$ cat config.mk
export PLATFORM = ihp-sg13g2
export DESIGN_NAME = rtc_core
export DESIGN_NICKNAME = d
export VERILOG_FILES = /design/src/rtl/rtc_pkg.sv /design/src/rtl/rtc_alarm_cmp.sv /design/src/rtl/rtc_core.sv
export SDC_FILE = /design/constraint.sdc
export NUM_CORES = 1
export LEC_CHECK = 0
export ABC_AREA = 1
export BUFFER_PORTS_ARGS = -buffer_cell sg13g2_buf_2
export CORE_ASPECT_RATIO = 2
export CORE_UTILIZATION = 35
export CTS_CLUSTER_SIZE = 7
export DETAILED_ROUTE_END_ITERATION = 6
export GPL_ROUTABILITY_DRIVEN = 0
export PLACE_DENSITY = 0.67
export SYNTH_ARGS = -nofsm -noshare
export SYNTH_HDL_FRONTEND = slang
export SYNTH_HIERARCHICAL = 1
export SYNTH_SLANG_ARGS = --single-unit
export TNS_END_PERCENT = 10
$ cat constraint.sdc
create_clock -name clk -period 1.65 [get_ports clk]
set_input_delay 0.33 -clock clk [delete_from_list [all_inputs] [get_ports clk]]
set_output_delay 0.33 -clock clk [all_outputs]
set_load 0.1 [all_outputs]
$ cat src/rtl/rtc_pkg.sv
// Shared time-of-day field widths, limits and the packed time type for the RTC.
package rtc_pkg;

    localparam int SEC_W  = 6;
    localparam int MIN_W  = 6;
    localparam int HOUR_W = 5;
    localparam int TIME_W = HOUR_W + MIN_W + SEC_W;

    localparam logic [SEC_W-1:0]  SEC_MAX  = 6'd59;
    localparam logic [MIN_W-1:0]  MIN_MAX  = 6'd59;
    localparam logic [HOUR_W-1:0] HOUR_MAX = 5'd23;

    typedef struct packed {
        logic [HOUR_W-1:0] hour;
        logic [MIN_W-1:0]  min;
        logic [SEC_W-1:0]  sec;
    } rtc_time_t;

    function automatic logic time_in_range(input rtc_time_t t);
        return (t.sec <= SEC_MAX) && (t.min <= MIN_MAX) && (t.hour <= HOUR_MAX);
    endfunction

endpackage

$ cat src/rtl/rtc_alarm_cmp.sv
// One alarm channel: compares the upcoming time with the alarm setting and
// emits a registered single-cycle pulse when the match first appears.
module rtc_alarm_cmp
    import rtc_pkg::*;
(
    input  logic      clk,
    input  logic      reset,
    input  rtc_time_t time_d_i,
    input  logic      en_i,
    input  rtc_time_t alarm_i,
    output logic      hit_o
);

    logic match_d;
    logic match_q;
    logic hit_q;

    // Matching against the next-state time lets the pulse appear in the same
    // cycle the matching time becomes visible on the outputs.
    always_comb begin
        match_d = en_i && time_in_range(alarm_i) && (time_d_i == alarm_i);
    end

    always_ff @(posedge clk) begin
        if (reset) begin
            match_q <= 1'b0;
            hit_q   <= 1'b0;
        end else begin
            match_q <= match_d;
            hit_q   <= match_d && !match_q;
        end
    end

    assign hit_o = hit_q;

endmodule

$ cat src/rtl/rtc_core.sv
// Real-time clock core: prescaled seconds counter with 24h time, load
// handshake, optional 12h display format and per-channel alarms.
module rtc_core
    import rtc_pkg::*;
#(
    parameter int NUM_ALARMS = 2,
    parameter int HOUR12     = 0,
    parameter int TICK_DIV   = 1
) (
    input  logic                         clk,
    input  logic                         reset,
    input  logic                         tick_en,
    input  logic                         run,
    input  logic                         load_valid,
    output logic                         load_ready,
    input  logic [SEC_W-1:0]             load_sec,
    input  logic [MIN_W-1:0]             load_min,
    input  logic [HOUR_W-1:0]            load_hour,
    output logic                         load_err,
    output logic [SEC_W-1:0]             seconds,
    output logic [MIN_W-1:0]             minutes,
    output logic [HOUR_W-1:0]            hours,
    output logic                         pm,
    output logic                         day_wrap,
    input  logic [NUM_ALARMS-1:0]        alarm_en,
    input  logic [NUM_ALARMS*TIME_W-1:0] alarm_time,
    output logic [NUM_ALARMS-1:0]        alarm_hit
);

    localparam int PW = (TICK_DIV > 1) ? $clog2(TICK_DIV) : 1;
    localparam logic [PW-1:0] PRE_LAST = PW'(TICK_DIV - 1);

    rtc_time_t         time_q, time_d;
    rtc_time_t         load_time;
    logic [PW-1:0]     pre_q, pre_d;
    logic              load_ready_q, load_ready_d;
    logic              load_err_q, load_err_d;
    logic              day_wrap_q, day_wrap_d;
    logic [HOUR_W-1:0] hours_q, hours_d;
    logic              pm_q, pm_d;
    logic              load_fire, load_ok, count_en, sec_step;

    always_comb begin
        load_time = {load_hour, load_min, load_sec};
        load_fire = load_valid && load_ready_q;
        load_ok   = load_fire && time_in_range(load_time);
        count_en  = run && tick_en;
        sec_step  = count_en && (pre_q == PRE_LAST);

        pre_d = pre_q;
        if (load_ok) begin
            pre_d = '0;
        end else if (count_en) begin
            pre_d = sec_step ? '0 : pre_q + 1'b1;
        end

        // An accepted load takes priority over a coincident second step.
        time_d     = time_q;
        day_wrap_d = 1'b0;
        if (load_ok) begin
            time_d = load_time;
        end else if (sec_step) begin
            if (time_q.sec == SEC_MAX) begin
                time_d.sec = '0;
                if (time_q.min == MIN_MAX) begin
                    time_d.min = '0;
                    if (time_q.hour == HOUR_MAX) begin
                        time_d.hour = '0;
                        day_wrap_d  = 1'b1;
                    end else begin
                        time_d.hour = time_q.hour + 1'b1;
                    end
                end else begin
                    time_d.min = time_q.min + 1'b1;
                end
            end else begin
                time_d.sec = time_q.sec + 1'b1;
            end
        end

        load_ready_d = !load_fire;
        load_err_d   = load_fire && !load_ok;

        hours_d = time_d.hour;
        pm_d    = 1'b0;
        if (HOUR12 != 0) begin
            pm_d = (time_d.hour >= 5'd12);
            if (time_d.hour == 5'd0) begin
                hours_d = 5'd12;
            end else if (time_d.hour > 5'd12) begin
                hours_d = time_d.hour - 5'd12;
            end
        end
    end

    always_ff @(posedge clk) begin
        if (reset) begin
            time_q       <= '0;
            pre_q        <= '0;
            load_ready_q <= 1'b1;
            load_err_q   <= 1'b0;
            day_wrap_q   <= 1'b0;
            hours_q      <= (HOUR12 != 0) ? 5'd12 : 5'd0;
            pm_q         <= 1'b0;
        end else begin
            time_q       <= time_d;
            pre_q        <= pre_d;
            load_ready_q <= load_ready_d;
            load_err_q   <= load_err_d;
            day_wrap_q   <= day_wrap_d;
            hours_q      <= hours_d;
            pm_q         <= pm_d;
        end
    end

    for (genvar gi = 0; gi < NUM_ALARMS; gi++) begin : g_alarm
        rtc_alarm_cmp u_cmp (
            .clk      (clk),
            .reset    (reset),
            .time_d_i (time_d),
            .en_i     (alarm_en[gi]),
            .alarm_i  (alarm_time[gi*TIME_W +: TIME_W]),
            .hit_o    (alarm_hit[gi])
        );
    end

    assign load_ready = load_ready_q;
    assign load_err   = load_err_q;
    assign seconds    = time_q.sec;
    assign minutes    = time_q.min;
    assign hours      = hours_q;
    assign pm         = pm_q;
    assign day_wrap   = day_wrap_q;

endmodule

==> results of run 1 <==
synth_stat cells:
| cell type | instances |
|---|---|
| nor2_2 | 11 |
| o21ai_1 | 8 |
| inv_2 | 17 |
| dfrbpq_1 | 25 |
| a22oi_1 | 8 |
| a21oi_2 | 3 |
| nor2b_1 | 2 |
| inv_1 | 45 |
| nand2b_1 | 21 |
| nor3_1 | 4 |
| a21o_1 | 1 |
| inv_4 | 2 |
| a21oi_1 | 19 |
| nor3_2 | 2 |
| nand2b_2 | 1 |
| nand2_1 | 97 |
| buf_1 | 2 |
| xnor2_1 | 5 |
| nor2_1 | 31 |
| nor4_1 | 1 |
| nand2_2 | 18 |
| buf_8 | 2 |
| nand3_1 | 17 |
| xor2_1 | 2 |
| dlygate4sd2_1 | 1 |
| tiehi | 3 |
| nor2b_2 | 2 |
| buf_4 | 1 |
| nand4_1 | 3 |
| and2_1 | 2 |
| tielo | 1 |
| or2_1 | 2 |
where the power goes:
| group | total (µW) | switching (µW) | internal (µW) |
|---|---|---|---|
| Combinational | 530 | 330 | 200 |
| Clock | 397 | 167 | 230 |
| Sequential | 878 | 16.5 | 861 |
| Total | 1800 | 513 | 1290 |
layout make-up:
class | count | area share
Multi-Input combinational cell | 260 | 0.413
Timing Repair Buffer | 156 | 0.244
Sequential cell | 25 | 0.215
Inverter | 64 | 0.0718
Tie cell | 26 | 0.0324
Clock buffer | 5 | 0.0203
Clock inverter | 3 | 0.00281
worst max path at each step:
stage	startpoint	endpoint	depth (start not counted)
after global routing	run	g_alarm[0].u_cmp/match_q$_SDFF_PP0_	16
after global placement	load_hour[3]	g_alarm[0].u_cmp/match_q$_SDFF_PP0_	17
after CTS	load_valid	g_alarm[1].u_cmp/hit_o$_SDFF_PP0_	15
after detailed placement	load_hour[3]	g_alarm[0].u_cmp/match_q$_SDFF_PP0_	17
after floorplan	minutes[2]$_SDFF_PP0_	g_alarm[0].u_cmp/hit_o$_SDFF_PP0_	15
final	tick_en	g_alarm[0].u_cmp/match_q$_SDFF_PP0_	15
layer usage:
metal	wire [µm]	vias up
Metal1	-	1445
Metal4	948	0
Metal3	3870	119
Metal2	6570	1162
Metal5	0	-
what timing repair did:
item | in CTS | in global routing
setup buffers | 0 | 11
resized for setup | 15 | 41
setup endpoints to repair | 4 | 4
pin swaps | 3 | 16
kinds of logic after synthesis:
logic type                synth area share
and+or+nand+nor                      0.447
AOI/OAI and AO/OA                   0.0965
buffers and inverters                0.120
DFF                                  0.305
xor gates and xnor gates            0.0253
other                              0.00722
registers in the layout, indices dropped and copies added, names as in the netlist:
name and cells:
pre_q 1, seconds 6, load_ready 1, hours 5, g_alarm.u_cmp/match_q 2, minutes 6
day_wrap 1, load_err 1, g_alarm.u_cmp/hit_o 2
worst max-delay path, stage by stage:
cell	delay [ps]
buf_2	60
nand2_2	60
nor2b_2	70
nand2_2	60
nor2b_2	110
buf_2	120
nand2_1	70
and2_1	90
o21ai_1	80
nand2_2	110
xnor2_1	110
nand3_1	100
nor2_1	110
nand2_2	90
nor2_2	80
through the flow:
step | hold slack, ps | worst slack [ps] | instances
after detailed placement | 249 | -337 | 520
after floorplan | 231 | 39.8 | 381
after global placement | 241 | -338 | 520
after CTS | 260 | 1.16 | 528
after global routing | 271 | -92.1 | 539
final | 257 | 24.1 | 539
==> impl_metrics.ini, run 1 <==
[yosys]
yosysWarnings = 5
synth_area_mm2 = 0.00402
syn_inst = 359
ys_seq_elements = 25
synthDominantCellAreaShare = 0.305
syn_area_per_cell_um2 = 11.2
ys_seq_area_frac = 0.305
synth_top_area_cell = dfrbpq_1
yosys-top-cells-area = dfrbpq_1 30%, nand2_1 18%, inv_1 6.1%
synthDistinctLibCells = 32

[timing]
fin_setup_tns_ps = 0
finalSetupViolations = 0
final_max_slew_viol_count = 0
drv_fanout = 0
hold_viol_final = 0
worst_slew_pin_slew_ps = 221
relSlewSlack = 0.912
rsz0062_at_grt = true
layout_worst_path_cycle_share = 0.985
period_needed_ps = 1630
fmax_mhz = 615
clock_skew_ps = 4.65

[clocking]
clockRootBuffer = buf_8
cts.sinks = 25
insertion_delay_ps = 150
h-tree-depth = 2
cts_tree = done
cts.clk_slew.worst_paths_ps = 30
cts_inserted_buffers = 5
postCtsHoldBufs = 0
clk_path_buf_depth = 2

[layout]
layout_common_cells = 80 x buf_2, 77 x nand2_1, 68 x buf_1
final_common_cell = buf_2
n_antenna_cell = 0
utilization = 0.523
register_area_mm2 = 0.00125
n_fill_cell = 713
multi_input_area_mm2 = 0.00240
drive_above_1_share = 0.375
fin_area_mm2 = 0.00582
layout.nets = 596
area_growth_pct = 44.6

[grt]
grt_pass1_wl_um = 16800
antenna_found_initial = 0
grt_start_max_net_pins = 9
grt_busiest_layer = Metal2
grtUsagemetal3 = 0.0903
grt_usage = 0.0767
grt_pass1_vias = 2486
metal2_usage = 0.234
metal4_usage = 0.00330
grt_overflow_total = 0

[floorplan]
die_y_um = 187
start_util = 0.362
n_tap_cell = 0
core_mm2 = 0.0111
fp.dieArea_mm2 = 0.0207
rows = 39
die_w_um = 111
ios = 81

[critical_path]
timing.rr.start = seconds[2]$_SDFF_PP0_
ff2ff_setup_slack_ps = 40
cp.required_ps = 1670
critical_path_arrival_ps = 1650
crit_path_start_kind = input port
path_class = in2reg
crit_fanout = 5
end_kind = flop
rr_worst_depth = 14
r2r_end = g_alarm[0].u_cmp/match_q$_SDFF_PP0_

[placement]
hpwl_um = 9600
io_buffers = 79
post_dp_cell_area_mm2 = 0.00534

[min_path]
hold_class = reg2reg
holdPathEnd = g_alarm[1].u_cmp/hit_o$_SDFF_PP0_
min_from = g_alarm[1].u_cmp/match_q$_SDFF_PP0_
whs_path_depth = 1

[routing]
ant_nets = 0
drt_iter0_drc = 199
wl_per_cell_um = 21.1
num_vias = 2726
wl_um = 11400
viasPerCell = 5.06
firstDrtPassIters = 4
drc = 0

[status]
status = completed

[power_and_ir_drop]
ir_drop_uv = 2570
p_total_uw = 1800
p_per_area_mw_per_mm2 = 310
power_leakage_uw = 0.356

[flow_run]
cap_violations = 0
(Power assumes the default switching activity.)
==> run 2, diff against run 1 <==
- PLACE_DENSITY: 0.67 -> default
- SYNTH_HIERARCHICAL: 1 -> default
==> run 2 against run 1 <==
  * Hold slack got worse by 10 ps
  * Sequential share of layout area decreased by 0.59 points
  * Register-to-register slack about the same
  * Power fell by 1.1%
  * Via count up 5.8%
  * Core utilization fell by 0.76 points
  * Maximum frequency is 0.95% lower
  * Clock power is 2% higher
  * Die area grew 1.9%
  * Largest power group unchanged
  * Highest routed layer is now Metal5
==> impl_metrics.ini, run 2 <==
[timing]
final_max_slew_viol_count = 0
period_needed_ps = 1640
holdWs_ps = 247
layout_worst_path_cycle_share = 0.995
drv_fanout = 0
fmax_mhz = 609
hold_viol_final = 0
relSlewSlack = 0.912
rsz0062_at_grt = true
clock_skew_ps = 4.78
fin_setup_tns_ps = 0
finalSetupViolations = 0
worst_slew_pin_slew_ps = 221

[routing]
viasPerCell = 5.18
drc = 0
ant_nets = 0
drt_iter0_drc = 272
wl_per_cell_um = 22.2
firstDrtPassIters = 4
wl_um = 12400
num_vias = 2885

[yosys]
synthDistinctLibCells = 26
yosys-top-cells-count = 116 x nand2_1, 43 x inv_1, 38 x nor2_1
ys_seq_elements = 25
yosys-top-cells-area = dfrbpq_1 30%, nand2_1 20%, nand3_1 7.7%
yosysWarnings = 1
synthDominantCellAreaShare = 0.297
ys.flop_type = dfrbpq_1
ys_seq_area_frac = 0.297
synth_top_area_cell = dfrbpq_1
syn_inst = 371
syn_area_per_cell_um2 = 11.1
yosysMostFrequentCell = nand2_1
synth_area_mm2 = 0.00412

[critical_path]
cpLargestDelayFamily = simple AND/OR/NAND/NOR gates
crit_fanout = 5
crit_cells = 17
path_class = in2reg
end_kind = flop
cp.required_ps = 1670
rr_worst_depth = 16
slowest_delay_ps = 130
cp_cell_sequence = buf_8 -> nand2_2 -> inv_2 -> nand2_2 -> nor3_2 -> buf_8 -> buf_2 -> buf_1 -> nand2_2 -> buf_2 -> nand3_1 -> nand2_1 -> nor2_2 -> nand2_2 -> nor3_2 -> nand2_2 -> nor3_2
path_buf_inv = 6
crit_path_start_kind = input port
crit_path_frequent_cell = nand2_2
cp_slowest_cell = nor3_2
critical_path_arrival_ps = 1660

[placement]
dp_cells = 538
hpwl_um = 10500
post_dp_cell_area_mm2 = 0.00552
io_buffers = 79

[layout]
final_common_cell = nand2_1
n_antenna_cell = 0
layout.nets = 614
fin_area_mm2 = 0.00595
instances_no_fill = 557
area_growth_pct = 44.4
drive_above_1_share = 0.334
layout_common_cells = 97 x nand2_1, 86 x buf_2, 67 x buf_1

[power_and_ir_drop]
p_total_uw = 1790
p_per_area_mw_per_mm2 = 300
ir_drop_uv = 3420
power_leakage_uw = 0.367

[clocking]
clk_path_buf_depth = 2
insertion_delay_ps = 150
cts_inserted_buffers = 5
cts.clk_slew.worst_paths_ps = 30
cts_tree = done
h-tree-depth = 2
clockRootBuffer = buf_8
cts.sinks = 25

[floorplan]
start_util = 0.357
die_y_um = 188
core_mm2 = 0.0115
rows = 40
fp.dieArea_mm2 = 0.0211
ios = 81
die_w_um = 112
n_tap_cell = 0

[grt]
grt_overflow_total = 0
grt_pass1_wl_um = 17800
grt_pass1_vias = 2692
grt_start_max_net_pins = 9
antenna_found_initial = 0
grt_usage = 0.0798

[min_path]
hold_class = reg2reg
whs_path_depth = 1

[status]
status = completed

[flow_run]
cap_violations = 0
-- run 2: changes by cell type in the layout (fill, tap and decap cells not counted), sizes merged, moves of 3 or more --
cell / delta
o21ai: -6
nand2: +26
buf: +5
nand3b: +5
nand2b: -8
a22oi: -8
nor3: +3
nand3: +18
xnor2: +5
inv: -20
nor2b: +3
-- run 2: layer usage --
layer	track usage	up-vias	routed length, µm
Metal1	-	1525	-
Metal4	0.00354	3	998
Metal3	0.0925	136	4020
Metal5	0	-	6
Metal2	0.240	1221	7330
-- run 2: final cells by class --
cell class	count	area, µm²
tie	26	189
clock inverter	3	16.3
multi-input combinational	293	2700
timing repair buffer	161	1440
sequential	25	1240
inverter	44	249
clock buffer	5	118
fill	773	5590
-- run 2: stage by stage --
stage / util / setup slack [ps]
6_report: 0.516 / 8.54
5_1_grt: 0.516 / -101
4_1_cts: 0.491 / 3.62
3_5_place_dp: 0.478 / -212
3_3_place_gp: 0.478 / -163
2_1_floorplan: - / 0.774
-- run 2: repair_timing --
action	in CTS	in global routing
pin swaps	0	26
cloned	0	0
gates resized for setup	3	45
setup buffers	0	12
hold buffers	0	0
setup endpoints to repair	2	4
-- run 2: cell families after synthesis --
group,count (synthesis),synth area share
AOI/OAI and AO/OA,22,0.0484
buffers and inverters,51,0.0761
other,2,0.00352
xor gates and xnor gates,10,0.0352
DFF,25,0.297
and+or+nand+nor,261,0.540
-- run 2: final timing paths --
check                                           end  slack [ps]                                start
hold / removal    g_alarm[1].u_cmp.hit_o$_SDFF_PP0_         250  g_alarm[1].u_cmp.match_q$_SDFF_PP0_
hold reg to reg   g_alarm[1].u_cmp.hit_o$_SDFF_PP0_         250  g_alarm[1].u_cmp.match_q$_SDFF_PP0_
setup reg to reg  g_alarm[1].u_cmp.hit_o$_SDFF_PP0_          40                load_ready$_SDFF_PP1_
setup / recovery  g_alarm[1].u_cmp.hit_o$_SDFF_PP0_           9                           load_valid
-- run 2: power breakdown --
group / internal (µW) / total (µW) / switching, µW
sequential: 859 / 874 / 15.3
combinational: 185 / 506 / 321
clock: 230 / 405 / 175
total: 1270 / 1790 / 511
-- run 2: worst reg2reg max path: stages, from the launching register on --
cell	delay (ps)
dfrbpq_2	190
nand2_2	60
inv_2	40
nand2_2	60
nor3_2	130
buf_8	110
buf_2	110
buf_1	90
nand2_2	60
buf_2	80
nand3_1	60
nand2_1	70
nor2_2	60
nand2_2	70
nor3_2	110
nand2_2	80
nor3_2	100
==> run 3, diff against run 2 <==
- ABC_AREA: 1 -> default
- CELL_PAD_IN_SITES_DETAIL_PLACEMENT: default -> 2
- CELL_PAD_IN_SITES_GLOBAL_PLACEMENT: default -> 2
- CORE_UTILIZATION: 35 -> 32
- PLACE_DENSITY_LB_ADDON: default -> 0.1
- SKIP_LAST_GASP: default -> 1
==> run 3 against run 2 <==
  * The flow now finishes with violations (setup timing)
  * Global-route usage grew 2.2 points
  * Sequential cell count unchanged
  * Routed wire length grew 42%
  * Register-to-register slack lost 210 ps
  * Synthesized area grew 8.4%
==> impl_metrics.ini, run 3 <==
[status]
status = finished with violations
violations = setup timing

[clocking]
cts_tree = done
cts_inserted_buffers = 5
clk_path_buf_depth = 2
cts.sinks = 25
clockRootBuffer = buf_8
postCtsHoldBufs = 0
insertion_delay_ps = 150
h-tree-depth = 2
cts.clk_slew.worst_paths_ps = 30

[critical_path]
rr_worst_depth = 9
crit_path_start_kind = input port
cp.required_ps = 1680
end_kind = flop
timing.rr.start = load_ready$_SDFF_PP1_
r2r_end = g_alarm[0].u_cmp.hit_o$_SDFF_PP0_
path_class = in2reg
crit_fanout = 5
ff2ff_setup_slack_ps = -170
critical_path_arrival_ps = 1890

[timing]
final_max_slew_viol_count = 0
holdWs_ps = 329
hold_viol_final = 0
rsz0062_at_grt = true
layout_worst_path_cycle_share = 1.13
finalSetupViolations = 4
period_needed_ps = 1860
relSlewSlack = 0.877
worst_slew_pin_slew_ps = 310
worst_slack_ps = -208
fmax_mhz = 538
clock_skew_ps = 2.77
drv_fanout = 0

[grt]
grt_usage = 0.102
grt_start_max_net_pins = 9
antenna_found_initial = 0
grt_pass1_wl_um = 26300
grt_overflow_total = 0
grt_pass1_vias = 3419

[yosys]
yosys-top-cells-count = 30 x nor2_1, 25 x dfrbpq_1, 23 x a21oi_1
synthDistinctLibCells = 32
yosys-top-cells-area = dfrbpq_1 27%, xnor2_1 6.2%, nor2_1 4.9%
yosysWarnings = 1
synth_top_area_cell = dfrbpq_1
synthDominantCellAreaShare = 0.274
syn_inst = 340
ys.flop_type = dfrbpq_1
ys_seq_elements = 25
syn_area_per_cell_um2 = 13.1
synth_area_mm2 = 0.00447
yosysMostFrequentCell = nor2_1
ys_seq_area_frac = 0.274

[layout]
multi_input_area_mm2 = 0.00310
layout_common_cells = 96 x buf_2, 92 x buf_1, 28 x nor2_1
final_common_cell = buf_2
area_growth_pct = 45.0
layout.nets = 611
drive_above_1_share = 0.255
n_antenna_cell = 0
register_area_mm2 = 0.00124
n_fill_cell = 1001

[min_path]
hold_class = reg2reg
holdPathEnd = pre_q$_SDFFE_PP0P_
whs_path_depth = 3
min_from = pre_q$_SDFFE_PP0P_

[floorplan]
rows = 43
fp.dieArea_mm2 = 0.0240
ios = 81
start_util = 0.331
die_w_um = 119
die_y_um = 202
n_tap_cell = 0
core_mm2 = 0.0135

[routing]
firstDrtPassIters = 4
wl_um = 17500
wl_metal2_um = 10600
drc = 0
num_vias = 3320
wl_per_cell_um = 31.6
viasPerCell = 5.99
ant_nets = 0
dr_wl_metal4_um = 1090
wl_metal3_um = 5820
top_layer = Metal4
drt_iter0_drc = 234

[flow_run]
cap_violations = 0

[power_and_ir_drop]
p_per_area_mw_per_mm2 = 305
power_leakage_uw = 0.444
ir_drop_uv = 3950
p_total_uw = 1980

[placement]
io_buffers = 79
hpwl_um = 14800
==> run 3: cell types whose count changed in the layout (fill, tap and decap cells not counted), sizes merged, moves of 9 or more <==
cell	delta
nand3	-23
nor3	+10
o21ai	+11
nand4	+10
nor4	+17
buf	+38
nand2	-123
xor2	+15
nor2	-13
xnor2	+9
inv	-28
nor2b	+11
==> run 3: through the flow <==
step / setup slack, ps / setup TNS (ps) / cell area (µm²) / instances / util
floorplan: -240 / -910 / 4680 / 364 / -
finish: -208 / -778 / 6480 / 554 / 0.480
CTS: -182 / -681 / 6480 / 554 / 0.480
global placement: -478 / -1720 / 6170 / 538 / 0.457
global route: -320 / -1230 / 6480 / 554 / 0.480
detailed placement: -495 / -2140 / 6170 / 538 / 0.457
==> run 3: repair_timing <==
action                                  4_1_cts  5_1_grt
resized for setup                            15        0
gates cloned                                  0        0
setup buffers                                 8        0
pin swaps                                    10        1
endpoints found under the setup margin        4        5
==> run 3: worst max path at each step <==
stage	start	end	slack, ps
2_1_floorplan	seconds[4]$_SDFF_PP0_	g_alarm[1].u_cmp.hit_o$_SDFF_PP0_	-240
3_3_place_gp	tick_en	g_alarm[1].u_cmp.hit_o$_SDFF_PP0_	-480
3_5_place_dp	tick_en	g_alarm[1].u_cmp.match_q$_SDFF_PP0_	-490
4_1_cts	run	g_alarm[1].u_cmp.match_q$_SDFF_PP0_	-180
5_1_grt	run	g_alarm[1].u_cmp.hit_o$_SDFF_PP0_	-320
6_report	run	g_alarm[0].u_cmp.hit_o$_SDFF_PP0_	-210
==> run 3: per-layer routing <==
metal	vias up	track usage
Metal3	111	0.119
Metal1	1640	-
Metal2	1569	0.301
Metal4	0	0.00939
Metal5	-	0
==> run 3: layout make-up <==
cell class / instances / area share
Timing Repair Buffer: 199 / 0.266
Clock buffer: 5 / 0.0182
Multi-Input combinational cell: 280 / 0.478
Sequential cell: 25 / 0.192
Clock inverter: 3 / 0.00252
Tie cell: 26 / 0.0291
Inverter: 16 / 0.0134
==> run 3: where the power goes <==
| group | total (µW) | switching, µW | internal (µW) |
|---|---|---|---|
| clock | 411 | 180 | 230 |
| combinational | 683 | 428 | 255 |
| sequential | 885 | 18.2 | 867 |
==> run 3: cell families (layout without fill, tap and decap cells) <==
kind of cell    after synthesis  count (layout)  synth area share
flops                        25              25             0.274
compound gates               57              57             0.133
buf+inv                      33             223            0.0544
simple gates                181             181             0.388
mux                           8               8            0.0370
xor+xnor                     34              34             0.110
other cells                   2              26           0.00325
==> run 3: worst max-delay path: stages <==
cell and delay, ps:
buf_2 60, nand3b_1 130, buf_8 120, buf_2 90, or4_1 200, a221oi_1 180, buf_2 150, and2_1 90
or3_1 70, and4_1 160, and4_1 170, and4_1 150
